<file path="src/rtl/serial_subtractor.sv">
// Bit-serial subtractor s = a - b, LSB-first, one bit per clock with a start/busy/done handshake.
// Define SERIAL_SUBTRACTOR_FLAGS_EN to add registered zero/neg/ovf result flags.
module serial_subtractor #(
    parameter int WIDTH = 16
) (
    input  logic             clk,
    input  logic             rst,
    input  logic             start,
    input  logic [WIDTH-1:0] a,
    input  logic [WIDTH-1:0] b,
    output logic             busy,
    output logic             done,
    output logic [WIDTH-1:0] s,
    output logic             borrow
`ifdef SERIAL_SUBTRACTOR_FLAGS_EN
    ,
    output logic             zero,
    output logic             neg,
    output logic             ovf
`endif
);
    localparam int CW = $clog2(WIDTH);

    typedef enum logic [1:0] {IDLE, RUN, DONE} state_e;

    state_e           state_q, state_d;
    logic [WIDTH-1:0] a_sh_q, b_sh_q, s_q, s_d;
    logic [CW-1:0]    cnt_q;
    logic             brw_q, brw_d, borrow_q;
    logic             x, y, d, accept, last;

    assign accept = start && (state_q != RUN);
    assign last   = (state_q == RUN) && (cnt_q == CW'(WIDTH - 1));

    // One full-subtract cell on the current LSBs.
    assign x     = a_sh_q[0];
    assign y     = b_sh_q[0];
    assign d     = x ^ y ^ brw_q;
    assign brw_d = (~x & y) | (~(x ^ y) & brw_q);
    assign s_d   = {d, s_q[WIDTH-1:1]};

    always_ff @(posedge clk or posedge rst) begin
        if (rst) state_q <= IDLE;
        else     state_q <= state_d;
    end

    always_comb begin
        state_d = state_q;
        case (state_q)
            IDLE:    if (start) state_d = RUN;
            RUN:     if (last)  state_d = DONE;
            DONE:    state_d = start ? RUN : IDLE;
            default: state_d = IDLE;
        endcase
    end

    always_comb begin
        busy = (state_q == RUN);
        done = (state_q == DONE);
    end

    always_ff @(posedge clk or posedge rst) begin
        if (rst) begin
            a_sh_q   <= '0;
            b_sh_q   <= '0;
            s_q      <= '0;
            cnt_q    <= '0;
            brw_q    <= 1'b0;
            borrow_q <= 1'b0;
        end else if (accept) begin
            a_sh_q   <= a;
            b_sh_q   <= b;
            s_q      <= '0;
            cnt_q    <= '0;
            brw_q    <= 1'b0;
            borrow_q <= 1'b0;
        end else if (state_q == RUN) begin
            a_sh_q <= a_sh_q >> 1;
            b_sh_q <= b_sh_q >> 1;
            s_q    <= s_d;
            cnt_q  <= cnt_q + 1'b1;
            brw_q  <= brw_d;
            if (last) borrow_q <= brw_d;
        end
    end

    assign s      = s_q;
    assign borrow = borrow_q;

`ifdef SERIAL_SUBTRACTOR_FLAGS_EN
    logic a_msb_q, b_msb_q, zero_q, neg_q, ovf_q;

    // Flags are taken from the final shift value so they land together with s.
    always_ff @(posedge clk or posedge rst) begin
        if (rst) begin
            a_msb_q <= 1'b0;
            b_msb_q <= 1'b0;
            zero_q  <= 1'b0;
            neg_q   <= 1'b0;
            ovf_q   <= 1'b0;
        end else if (accept) begin
            a_msb_q <= a[WIDTH-1];
            b_msb_q <= b[WIDTH-1];
            zero_q  <= 1'b0;
            neg_q   <= 1'b0;
            ovf_q   <= 1'b0;
        end else if (last) begin
            zero_q <= (s_d == '0);
            neg_q  <= d;
            ovf_q  <= (a_msb_q != b_msb_q) && (d != a_msb_q);
        end
    end

    assign zero = zero_q;
    assign neg  = neg_q;
    assign ovf  = ovf_q;
`endif
endmodule

</file>
<file path="config.mk">
export PLATFORM = asap7
export DESIGN_NAME = serial_subtractor
export DESIGN_NICKNAME = d
export VERILOG_FILES = /design/src/rtl/serial_subtractor.sv
export SDC_FILE = /design/constraint.sdc
export NUM_CORES = 1
export LEC_CHECK = 0
export BUFFER_PORTS_ARGS = -buffer_cell BUFx2_ASAP7_75t_R
export CORE_UTILIZATION = 25
export CORNER = TC
export DETAILED_ROUTE_END_ITERATION = 7
export GPL_TIMING_DRIVEN = 0
export PLACE_DENSITY = 0.44
export RECOVER_POWER = 25
export SYNTH_ARGS = -nofsm -noshare
export SYNTH_HDL_FRONTEND = slang
export SYNTH_SLANG_ARGS = --single-unit
</file>
<file path="constraint.sdc">
# times in ps, capacitances in fF
create_clock -name clk -period 270 [get_ports clk]
set_input_delay 13.5 -clock clk [delete_from_list [all_inputs] [get_ports clk]]
set_output_delay 13.5 -clock clk [all_outputs]
set_load 0.5 [all_outputs]
</file>
======== After elaboration in Yosys (flattened, before gate mapping) ========
Index checks and enable logic that the tools add are counted.
storage, ports and cells
  bits in registers ....................... 56
  input bits .............................. 35
  logic and storage cells ................. 45
cells by class
  add/subtract/negate cells ............... 1
  equality and inequality tests ........... 6
  multiplexer cells ....................... 17
  bitwise logic cells ..................... 7
  reduce and logical (&&, ||, !) cells .... 7
operators by type and width
  kind                                                             count
  16-bit two-way mux                                               6
  4-bit two-way mux                                                2
  1-bit two-way mux                                                6
  2-bit one-hot mux with 3 select lines                            1
  4-bit by 1-bit adder with 4-bit output, second input constant    1
  4-bit == test, second input constant                             1
  2-bit two-way mux                                                2
  2-bit by 1-bit != test with 1-bit output, second input constant  2
  2-bit AND reduction                                              2
  2-bit nonzero test                                               2
  1-bit bitwise AND                                                2
  2-bit by 1-bit == test with 1-bit output, second input constant  1
  2-bit == test, second input constant                             1
  1-bit logical AND                                                2
  2-bit zero test                                                  1
  2-bit != test, second input constant                             1
  1-bit NOT                                                        2
  1-bit bitwise XOR                                                2
  1-bit OR                                                         1

======== Logic depth before layout (Yosys ltp) ========
Gate-level depths: netlist (run 1).
  depth in word-level cells ............... 7
  mapped depth ............................ 5
  mapped depth without buffers ............ 5

======== Worst setup path before layout (run 1) ========
No wires, ideal clock.
  path kind ............................... flip-flop to flip-flop
  start point ............................. register state_q[0]
  end point ............................... register cnt_q[1]
  data arrival time ....................... 180.5 ps
  data required time ...................... 250.4 ps
  slack ................................... 69.9 ps
  cell stages (with the launch flop) ...... 5
  clock period less this slack ............ 200.1 ps
  cells stage by stage .................... DFFASRHQNx1 > INVx4 > BUFx4f > AND3x1 > OA31x2
between the ends
  word-level cells in the longest chain between the ends .. 3
  elaborated cells between the ends (all ways) .. 5
ends and longest elaborated chain
  what                                                            RTL line  RTL
  start: declaration                                              26        state_e state_q, state_d;
  start signal: assignment                                        44        else state_q <= state_d;
  2-bit by 1-bit != test with 1-bit output                        32        assign accept = start && (state_q != RUN);
  1-bit logical AND                                               32
  4-bit two-way mux / 2-bit nonzero test (equally long branches)  --
  end signal: assignment                                          81        cnt_q <= cnt_q + 1'b1;
  end: declaration                                                28        logic [CW-1:0] cnt_q;
Several ways; a longest one is shown, not always the timed one.
A chain may end at the register's enable or synchronous reset.

======== Worst setup path after layout (run 1) ========
  start point ............................. register state_q[0]
  end point ............................... output busy
between the ends
  word-level cells in the longest chain between the ends .. 1
ends and longest elaborated chain
  what                                      RTL line  RTL
  2-bit by 1-bit == test with 1-bit output  58        busy = (state_q == RUN);
  end: declaration                          11        output logic busy,
No other way between the ends.

==> impl_metrics.csv, run 1 <==
group,metric,value,unit
grt,grt_first_pass_wirelength,1630,µm
sta,setup-tns-final,0,ps
power_and_ir_drop,power_density,21400,mW/mm²
place,preCtsSetupSlack,54.9,ps
synth,syn_inst,308,
floorplanning,num_rows,49,
sta,period_share,0.929,
cts,cts-root-buf,"BUFx4",
run,drv_cap,0,
synth,synth_area,44.4,µm²
synth,yosysTopAreaCell,"DFFASRHQNx1",
cells_and_area,drive_above_1_share,0.394,
routing,drc,0,
setup_path,worstSetupEndpointType,"primary output",
floorplanning,core,176,µm²
place,post-dp-hpwl,709,µm
synth,ys_ff_latch,56,
synth,synth_top_area_frac,0.478,
floorplanning,die_y,15.3,µm
power_and_ir_drop,p_leak,0.0392,µW
routing,ant_nets,0,
setup_path,start_kind,"flip-flop",
synth,synth_most_common_cell,"INVx1",
grt,grtUsageTotal,0.0554,
synth,ys_types,30,
cells_and_area,regArea,21.2,µm²
sta,layout_min_cycle_time,251,ps
synth,synth_common_cells,"INVx1, DFFASRHQNx1, NOR2x1",
hold_path,hp-class,"input port to flip-flop",
routing,first_pass_iters,4,
cts,clk_latency,63,ps
cells_and_area,diodes,0,
setup_path,required,257,ps
setup_path,crit_type,"flip-flop to primary output",
floorplanning,start_util,0.252,
setup_path,rrSetupSlack,46,ps
grt,grt_max_degree,29,
floorplanning,die-area,235,µm²
routing,wl,1020,µm
setup_path,crit_fanout,9,
sta,slew_headroom,0.598,
sta,rsz0062_at_grt,"false",
cts,cts_setup_buffers,0,
synth,synthArstFlopShare,1.00,
sta,clock-skew-final,5.50,ps
cts,clkSinkCount,56,
cells_and_area,final_nets,522,
cells_and_area,syn2layout_area_growth,32.9,%
cts,tritoncts,"done",
grt,gr-total-overflow,0,
synth,yosysWarnings,1,
synth,postSynthAreaPerCell,0.144,µm²
routing,vias,3423,
hold_path,min_from,"b[6]",
sta,finalHoldViolCount,0,
sta,drv_slew,0,
sta,max_clock_freq,3.99,GHz
setup_path,critical_path_arrival,237,ps
synth,yosysSeqAreaShare,0.478,
power_and_ir_drop,peakVddDrop,4.48,mV
outcome,status,"completed",
synth,synth_flop_cell,"DFFASRHQNx1",
routing,avgViaCountPerCell,5.85,
setup_path,r2r_end,"a_sh_q[8]",
sta,worst_pin_slew,129,ps
sta,layout_setup_ws,19.2,ps
hold_path,min_path_cells,4,
cts,path_clk_slew,33,ps
place,port_buffers,52,
setup_path,reg2reg_depth,4,
cells_and_area,fillers,883,
cts,clock_path_buffers,2,
routing,dr.first_iter.drc_count,122,
hold_path,holdPathEnd,"b_sh_q[6]",
routing,avgRoutedWirePerCell,1.75,µm
place,gp_congestion,0.524,
floorplanning,io_pins,54,
sta,setup_viol,0,
floorplanning,die_w,15.3,µm
grt,grt_pass1_vias,3314,
cells_and_area,multi_input_area,17.7,µm²
synth,synth_area_leaders,"DFFASRHQNx1, AO221x1, NOR2x1",
cts,cts_max_level,2,
setup_path,rr_startpoint,"state_q[0]",
cts,numCtsBuffers,5,
[worst max-delay path by stage]
| stage | start | slack [ps] | to | depth (start not counted) |
|---|---|---|---|---|
| final | state_q[0] | 19 | busy | 4 |
| after global routing | state_q[0] | 7 | busy | 4 |
| after CTS | state_q[0] | 16 | busy | 4 |
| after detailed placement | state_q[0] | 55 | a_sh_q[7] | 4 |
| after global placement | rst | 40 | s[1] | 2 |
| after floorplan | state_q[0] | 70 | cnt_q[1] | 4 |
[state kept, by name, summed over array words and instances, names as in the netlist]
| name | flops |
|---|---|
| borrow | 1 |
| s | 16 |
| cnt_q | 4 |
| state_q | 2 |
| a_sh_q | 16 |
| brw_q | 1 |
| b_sh_q | 16 |
[per-stage QoR]
step	instance area, µm²	utilization	std cells	hold WS [ps]	total power (µW)
final	58.9	0.335	585	2.09	1260
after global routing	58.9	0.335	585	0.120	1320
after CTS	58.7	0.334	576	0.0437	1270
after global placement	53.4	0.304	513	49.6	1120
after detailed placement	54.0	0.307	515	28.5	1120
after floorplan	46.8	-	363	32.1	1010
[critical path: stages (launching register included)]
cell and delay, ps:
DFFASRHQNx1 86, INVx4 26, NAND2x2 18, INVx1 19, BUFx2 22
[kinds of logic (layout without fill, tap and decap cells)]
kind of cell               after synthesis  after routing  synth area share
AOI/OAI and AO/OA                       88             88             0.235
adders and majority gates                1              1           0.00460
buffers and inverters                   84            208             0.122
DFF                                     56             56             0.478
other                                    1             56          0.000986
and+or+nand+nor                         78             78             0.159
[layout make-up]
cell class | instances | area share
Sequential cell | 56 | 0.360
Multi-Input combinational cell | 167 | 0.300
Timing Repair Buffer | 116 | 0.143
Tap cell | 98 | 0.0485
Buffer | 25 | 0.0472
Inverter | 59 | 0.0448
Tie cell | 56 | 0.0416
Clock buffer | 6 | 0.0116
Clock inverter | 2 | 0.00297
[layer usage]
| metal | vias to the layer above | routed length [µm] | GRT usage |
|---|---|---|---|
| M1 | 1324 | - | - |
| M2 | 1907 | 428 | 0.130 |
| M3 | 163 | 496 | 0.109 |
| M4 | 29 | 73 | 0.0185 |
| M5 | 0 | 23 | 0.0126 |
| M6 | 0 | 0 | 0 |
| M7 | - | 0 | 0 |
[what timing repair did]
action	4_1_cts	5_1_grt
resized for setup	0	0
hold endpoints to repair	60	9
hold buffers	53	9
[power by group]
part / internal (µW) / total (µW) / switching [µW]
sequential: 408 / 504 / 95.3
combinational: 352 / 624 / 272
clock: 50.3 / 135 / 84.8
[cell usage in the layout (no fill, tap or decap), types with 2 or more instances in the layout]
cell type,instances
NAND2x1,2
OA21x2,31
NOR2x1,47
BUFx3,2
TIEHIx1,56
BUFx4,5
BUFx6f,7
INVx1,57
DFFASRHQNx1,56
AND3x1,19
AO21x1,19
OA211x2,3
BUFx12f,2
AND4x1,4
BUFx2,129
AO221x1,30
Note: power is estimated with default switching activity, not from simulation.
==> run 2, diff against run 1 <==
--- a/config.mk
+++ b/config.mk
@@ -9,8 +9,8 @@
 export CORE_UTILIZATION = 25
 export CORNER = TC
 export DETAILED_ROUTE_END_ITERATION = 7
-export GPL_TIMING_DRIVEN = 0
-export PLACE_DENSITY = 0.44
+export GPL_TIMING_DRIVEN = 1
+export PLACE_DENSITY = 0.42
 export RECOVER_POWER = 25
 export SYNTH_ARGS = -nofsm -noshare
 export SYNTH_HDL_FRONTEND = slang
==> impl_metrics.csv, run 2 (synthesis results as in run 1) <==
group,metric,value,unit
floorplanning,start_util,0.252,
grt,grt_pass1_vias,3087,
routing,dr.first_iter.drc_count,150,
floorplanning,die_y,15.3,µm
cts,tritoncts,"done",
grt,globalRoutem3Util,0.0969,
grt,gr-total-overflow,0,
cells_and_area,final_cell_mix,"BUFx2, INVx1, DFFASRHQNx1, TIEHIx1, NOR2x1",
power_and_ir_drop,p_leak,0.0351,µW
place,post-dp-hpwl,605,µm
routing,drc,0,
floorplanning,io_pins,54,
cts,clk_latency,60,ps
setup_path,crit_type,"flip-flop to primary output",
grt,grt-busiest-layer,"M2",
sta,setup-tns-final,0,ps
power_and_ir_drop,power_density,22000,mW/mm²
cells_and_area,diodes,0,
sta,finalHoldViolCount,0,
cells_and_area,mostFrequentLayoutCell,"BUFx2",
sta,rsz0062_at_grt,"false",
setup_path,required,257,ps
floorplanning,num_rows,49,
routing,vias,3248,
cells_and_area,drive_above_1_share,0.347,
sta,worst_pin_slew,257,ps
sta,slew_headroom,0.197,
floorplanning,die-area,235,µm²
sta,setup_viol,0,
routing,wl_m2,405,µm
cells_and_area,regArea,21.2,µm²
power_and_ir_drop,peakVddDrop,3.63,mV
cells_and_area,syn2layout_area_growth,25.4,%
cells_and_area,fillers,868,
setup_path,crit_buf_inv,2,
floorplanning,core,176,µm²
setup_path,worstSetupEndpointType,"primary output",
routing,ant_nets,0,
cts,path_clk_slew,30,ps
place,gp_congestion,0.525,
routing,dr_wl_m3,444,µm
routing,avgRoutedWirePerCell,1.72,µm
floorplanning,die_w,15.3,µm
outcome,status,"completed",
setup_path,critical_path_arrival,243,ps
sta,period_share,0.951,
cells_and_area,multi_input_area,17.7,µm²
setup_path,crit_fanout,13,
cts,numCtsBuffers,5,
setup_path,cp_top_family,"flip-flops",
cts,cts_max_level,2,
setup_path,rr_startpoint,"state_q[0]",
hold_path,hp-class,"input port to flip-flop",
hold_path,min_from,"b[9]",
grt,grt_first_pass_wirelength,1500,µm
setup_path,path_cells,"NAND2x2 -> INVx1 -> BUFx2",
setup_path,slowest_delay,83,ps
sta,drv_slew,0,
grt,use_m2,0.120,
setup_path,startpoint,"state_q[1]",
grt,grtUsageTotal,0.0509,
cells_and_area,final_nets,486,
routing,avgViaCountPerCell,5.93,
grt,use_m4,0.0192,
routing,first_pass_iters,4,
cts,clkSinkCount,56,
setup_path,crit_slowest_cell,"DFFASRHQNx1",
setup_path,start_kind,"flip-flop",
routing,m4WireLength,73,µm
sta,layout_min_cycle_time,257,ps
cts,clock_path_buffers,2,
run,drv_cap,0,
sta,finalHoldWorstSlack,3.47,ps
grt,grt_max_degree,57,
sta,clock-skew-final,3.82,ps
sta,max_clock_freq,3.90,GHz
place,port_buffers,53,
cts,cts-root-buf,"BUFx4",
routing,wl,943,µm
## run 2: cell types whose count changed in the layout (fill, tap and decap cells not counted), moves of 2 or more
| cell | before | now |
|---|---|---|
| BUFx2 | 129 | 96 |
| BUFx12f | 2 | 0 |
| BUFx3 | 2 | 7 |
| BUFx6f | 7 | 3 |
## run 2: path summary, 6_finish.rpt
check,cells after the start,slack (ps),end
setup reg to reg,4,40,b_sh_q[4]
setup / recovery,3,13,busy
hold reg to reg,2,71,b_sh_q[1]
min in group asynchronous,5,60,b_sh_q[9]
hold / removal,4,3,b_sh_q[9]
max in group asynchronous,5,161,state_q[1]
## run 2: report_power, final
part	leakage [µW]	switching (µW)	total (µW)	internal (µW)
combinational	0.0245	261	591	330
sequential	0.00961	95.5	504	409
clock	0.000972	76.6	130	53.1
## run 2: timing repair
action	4_1_cts	5_1_grt
resized for setup	0	0
endpoints found under the hold margin	88	6
hold buffers	36	6
setup buffers	0	0
## run 2: layout make-up
| cell class | instances | area share |
|---|---|---|
| inverters | 59 | 0.0477 |
| tie cells | 56 | 0.0440 |
| well taps | 98 | 0.0514 |
| flip-flops and latches | 56 | 0.382 |
| multi-input cells | 167 | 0.318 |
| repair buffers | 105 | 0.143 |
| clock buffers | 7 | 0.0142 |
## run 2: stage by stage
step                instances   util  total power, µW  setup WS [ps]  area, µm²
global placement          499  0.295             1100           49.6       51.8
floorplan                 363      -             1010           69.9       46.8
finish                    548  0.316             1230           13.3       55.6
CTS                       542  0.314             1240           8.62       55.3
detailed placement        499  0.295             1100           46.0       51.8
global route              548  0.316             1280           1.02       55.6
## run 2: worst reg2reg max path: stages, from the launching register on
cell	delay, ps
DFFASRHQNx1	83
INVx4	18
BUFx3	45
AO221x1	48
OA21x2	22
## run 2: routing by layer
| layer | part of all wire | vias to the layer above |
|---|---|---|
| M6 | 0 | 0 |
| M2 | 0.43 | 1840 |
| M4 | 0.077 | 32 |
| M3 | 0.47 | 125 |
| M5 | 0.021 | 0 |
| M7 | 0 | - |
| M1 | - | 1251 |
==> run 3, diff against run 2 <==
--- a/config.mk
+++ b/config.mk
@@ -5,7 +5,7 @@
 export SDC_FILE = /design/constraint.sdc
 export NUM_CORES = 1
 export LEC_CHECK = 0
-export BUFFER_PORTS_ARGS = -buffer_cell BUFx2_ASAP7_75t_R
+export BUFFER_PORTS_ARGS = -buffer_cell BUFx4_ASAP7_75t_R
 export CORE_UTILIZATION = 25
 export CORNER = TC
 export DETAILED_ROUTE_END_ITERATION = 7
==> impl_metrics.csv, run 3 (synthesis results as in run 1) <==
group,metric,value,unit
outcome,status,"completed",
sta,drv_slew,0,
routing,drc,0,
sta,clock-skew-final,4.32,ps
sta,layout_min_cycle_time,256,ps
floorplanning,io_pins,54,
cells_and_area,post-route-util,0.325,
setup_path,rrSetupSlack,34,ps
routing,first_pass_iters,4,
place,port_buffers,53,
hold_path,hp-class,"input port to flip-flop",
cells_and_area,fillers,858,
place,gp_congestion,0.514,
routing,avgViaCountPerCell,6.01,
setup_path,crit_type,"flip-flop to primary output",
routing,vias,3271,
grt,grt_max_degree,39,
cts,numCtsBuffers,5,
setup_path,slowest_delay,82,ps
routing,avgRoutedWirePerCell,1.81,µm
sta,worst_pin_slew,182,ps
setup_path,crit_slowest_cell,"DFFASRHQNx1",
floorplanning,die_w,15.3,µm
run,drv_cap,0,
cells_and_area,regArea,21.2,µm²
cts,clkSinkCount,56,
cells_and_area,syn2layout_area_growth,28.7,%
grt,grtUsageTotal,0.0528,
floorplanning,core,176,µm²
power_and_ir_drop,peakVddDrop,4.21,mV
sta,finalHoldWorstSlack,5.87,ps
setup_path,worstSetupEndpointType,"primary output",
setup_path,crit_fanout,14,
grt,gr-total-overflow,0,
setup_path,required,257,ps
power_and_ir_drop,p_leak,0.0388,µW
cts,cts-root-buf,"BUFx4",
grt,grt_first_pass_wirelength,1570,µm
cts,clk_latency,60,ps
setup_path,critical_path_arrival,243,ps
floorplanning,num_rows,49,
cells_and_area,drive_above_1_share,0.339,
sta,period_share,0.949,
cells_and_area,final_cell_mix,"BUFx4, INVx1, DFFASRHQNx1, TIEHIx1, NOR2x1",
setup_path,cp_top_family,"flip-flops",
cts,tritoncts,"done",
cells_and_area,diodes,0,
power_and_ir_drop,power_density,21900,mW/mm²
routing,wl,985,µm
sta,setup-tns-final,0,ps
cts,cts_max_level,2,
grt,grt_pass1_vias,3162,
setup_path,crit_buf_inv,3,
sta,slew_headroom,0.432,
sta,max_clock_freq,3.90,GHz
setup_path,path_cells,"BUFx10 -> INVx1 -> AND2x2 -> BUFx4",
floorplanning,die-area,235,µm²
cells_and_area,multi_input_area,17.7,µm²
routing,dr.first_iter.drc_count,131,
place,post-dp-hpwl,621,µm
floorplanning,die_y,15.3,µm
cells_and_area,final_nets,482,
floorplanning,start_util,0.252,
sta,finalHoldViolCount,0,
sta,setup_viol,0,
cells_and_area,mostFrequentLayoutCell,"BUFx4",
setup_path,start_kind,"flip-flop",
routing,ant_nets,0,
cts,clock_path_buffers,2,
cts,path_clk_slew,27,ps
-- run 3: cell type report --
type                    count  share of cell area
flip-flops and latches     56               0.372
multi-input cells         167               0.310
repair buffers            101               0.166
inverters                  59              0.0462
well taps                  98              0.0501
tie cells                  56              0.0429
clock buffers               7              0.0138
-- run 3: what timing repair did --
| item | in CTS | in global routing |
|---|---|---|
| endpoints found under the hold margin | 50 | 1 |
| setup buffers | 0 | 2 |
| pin swaps | 0 | 0 |
| cloned | 1 | 1 |
| endpoints found under the setup margin | 1 | 1 |
| hold buffers | 34 | 1 |
| gates resized for setup | 2 | 0 |
-- run 3: metal layers --
| metal | track usage | vias up | wire, µm |
|---|---|---|---|
| M1 | - | 1243 | - |
| M3 | 0.100 | 134 | 465 |
| M7 | 0 | - | 0 |
| M2 | 0.127 | 1867 | 437 |
| M6 | 0 | 0 | 0 |
| M5 | 0.0146 | 0 | 19 |
| M4 | 0.0173 | 27 | 63 |
-- run 3: tightest hold or removal path, stage by stage --
cell and delay (ps):
BUFx2 15, BUFx4 23, OA211x2 30
-- run 3: path summary, 6_finish.rpt --
| kind | from | to | depth (start not counted) |
|---|---|---|---|
| min in group asynchronous | rst | b_sh_q[11] | 4 |
| worst max register to register | state_q[0] | b_sh_q[6] | 4 |
| worst min-delay path | a[15] | a_sh_q[15] | 3 |
| worst max-delay path | state_q[1] | done | 4 |
| worst min register to register | a_sh_q[7] | a_sh_q[6] | 2 |
| max in group asynchronous | rst | b_sh_q[6] | 5 |
-- run 3: stage by stage --
stage | instance area (µm²) | instances | power, µW | setup slack (ps)
global placement | 53.4 | 498 | 1120 | 41.8
CTS | 56.8 | 540 | 1260 | 3.92
finish | 57.1 | 544 | 1250 | 13.9
floorplan | 46.8 | 363 | 1010 | 69.9
global route | 57.1 | 544 | 1310 | -0.0494
detailed placement | 53.4 | 498 | 1120 | 36.5
-- run 3: report_power, final --
group	switching, µW	internal, µW
logic	260	355
clock network	76.3	53.1
registers	95.6	409
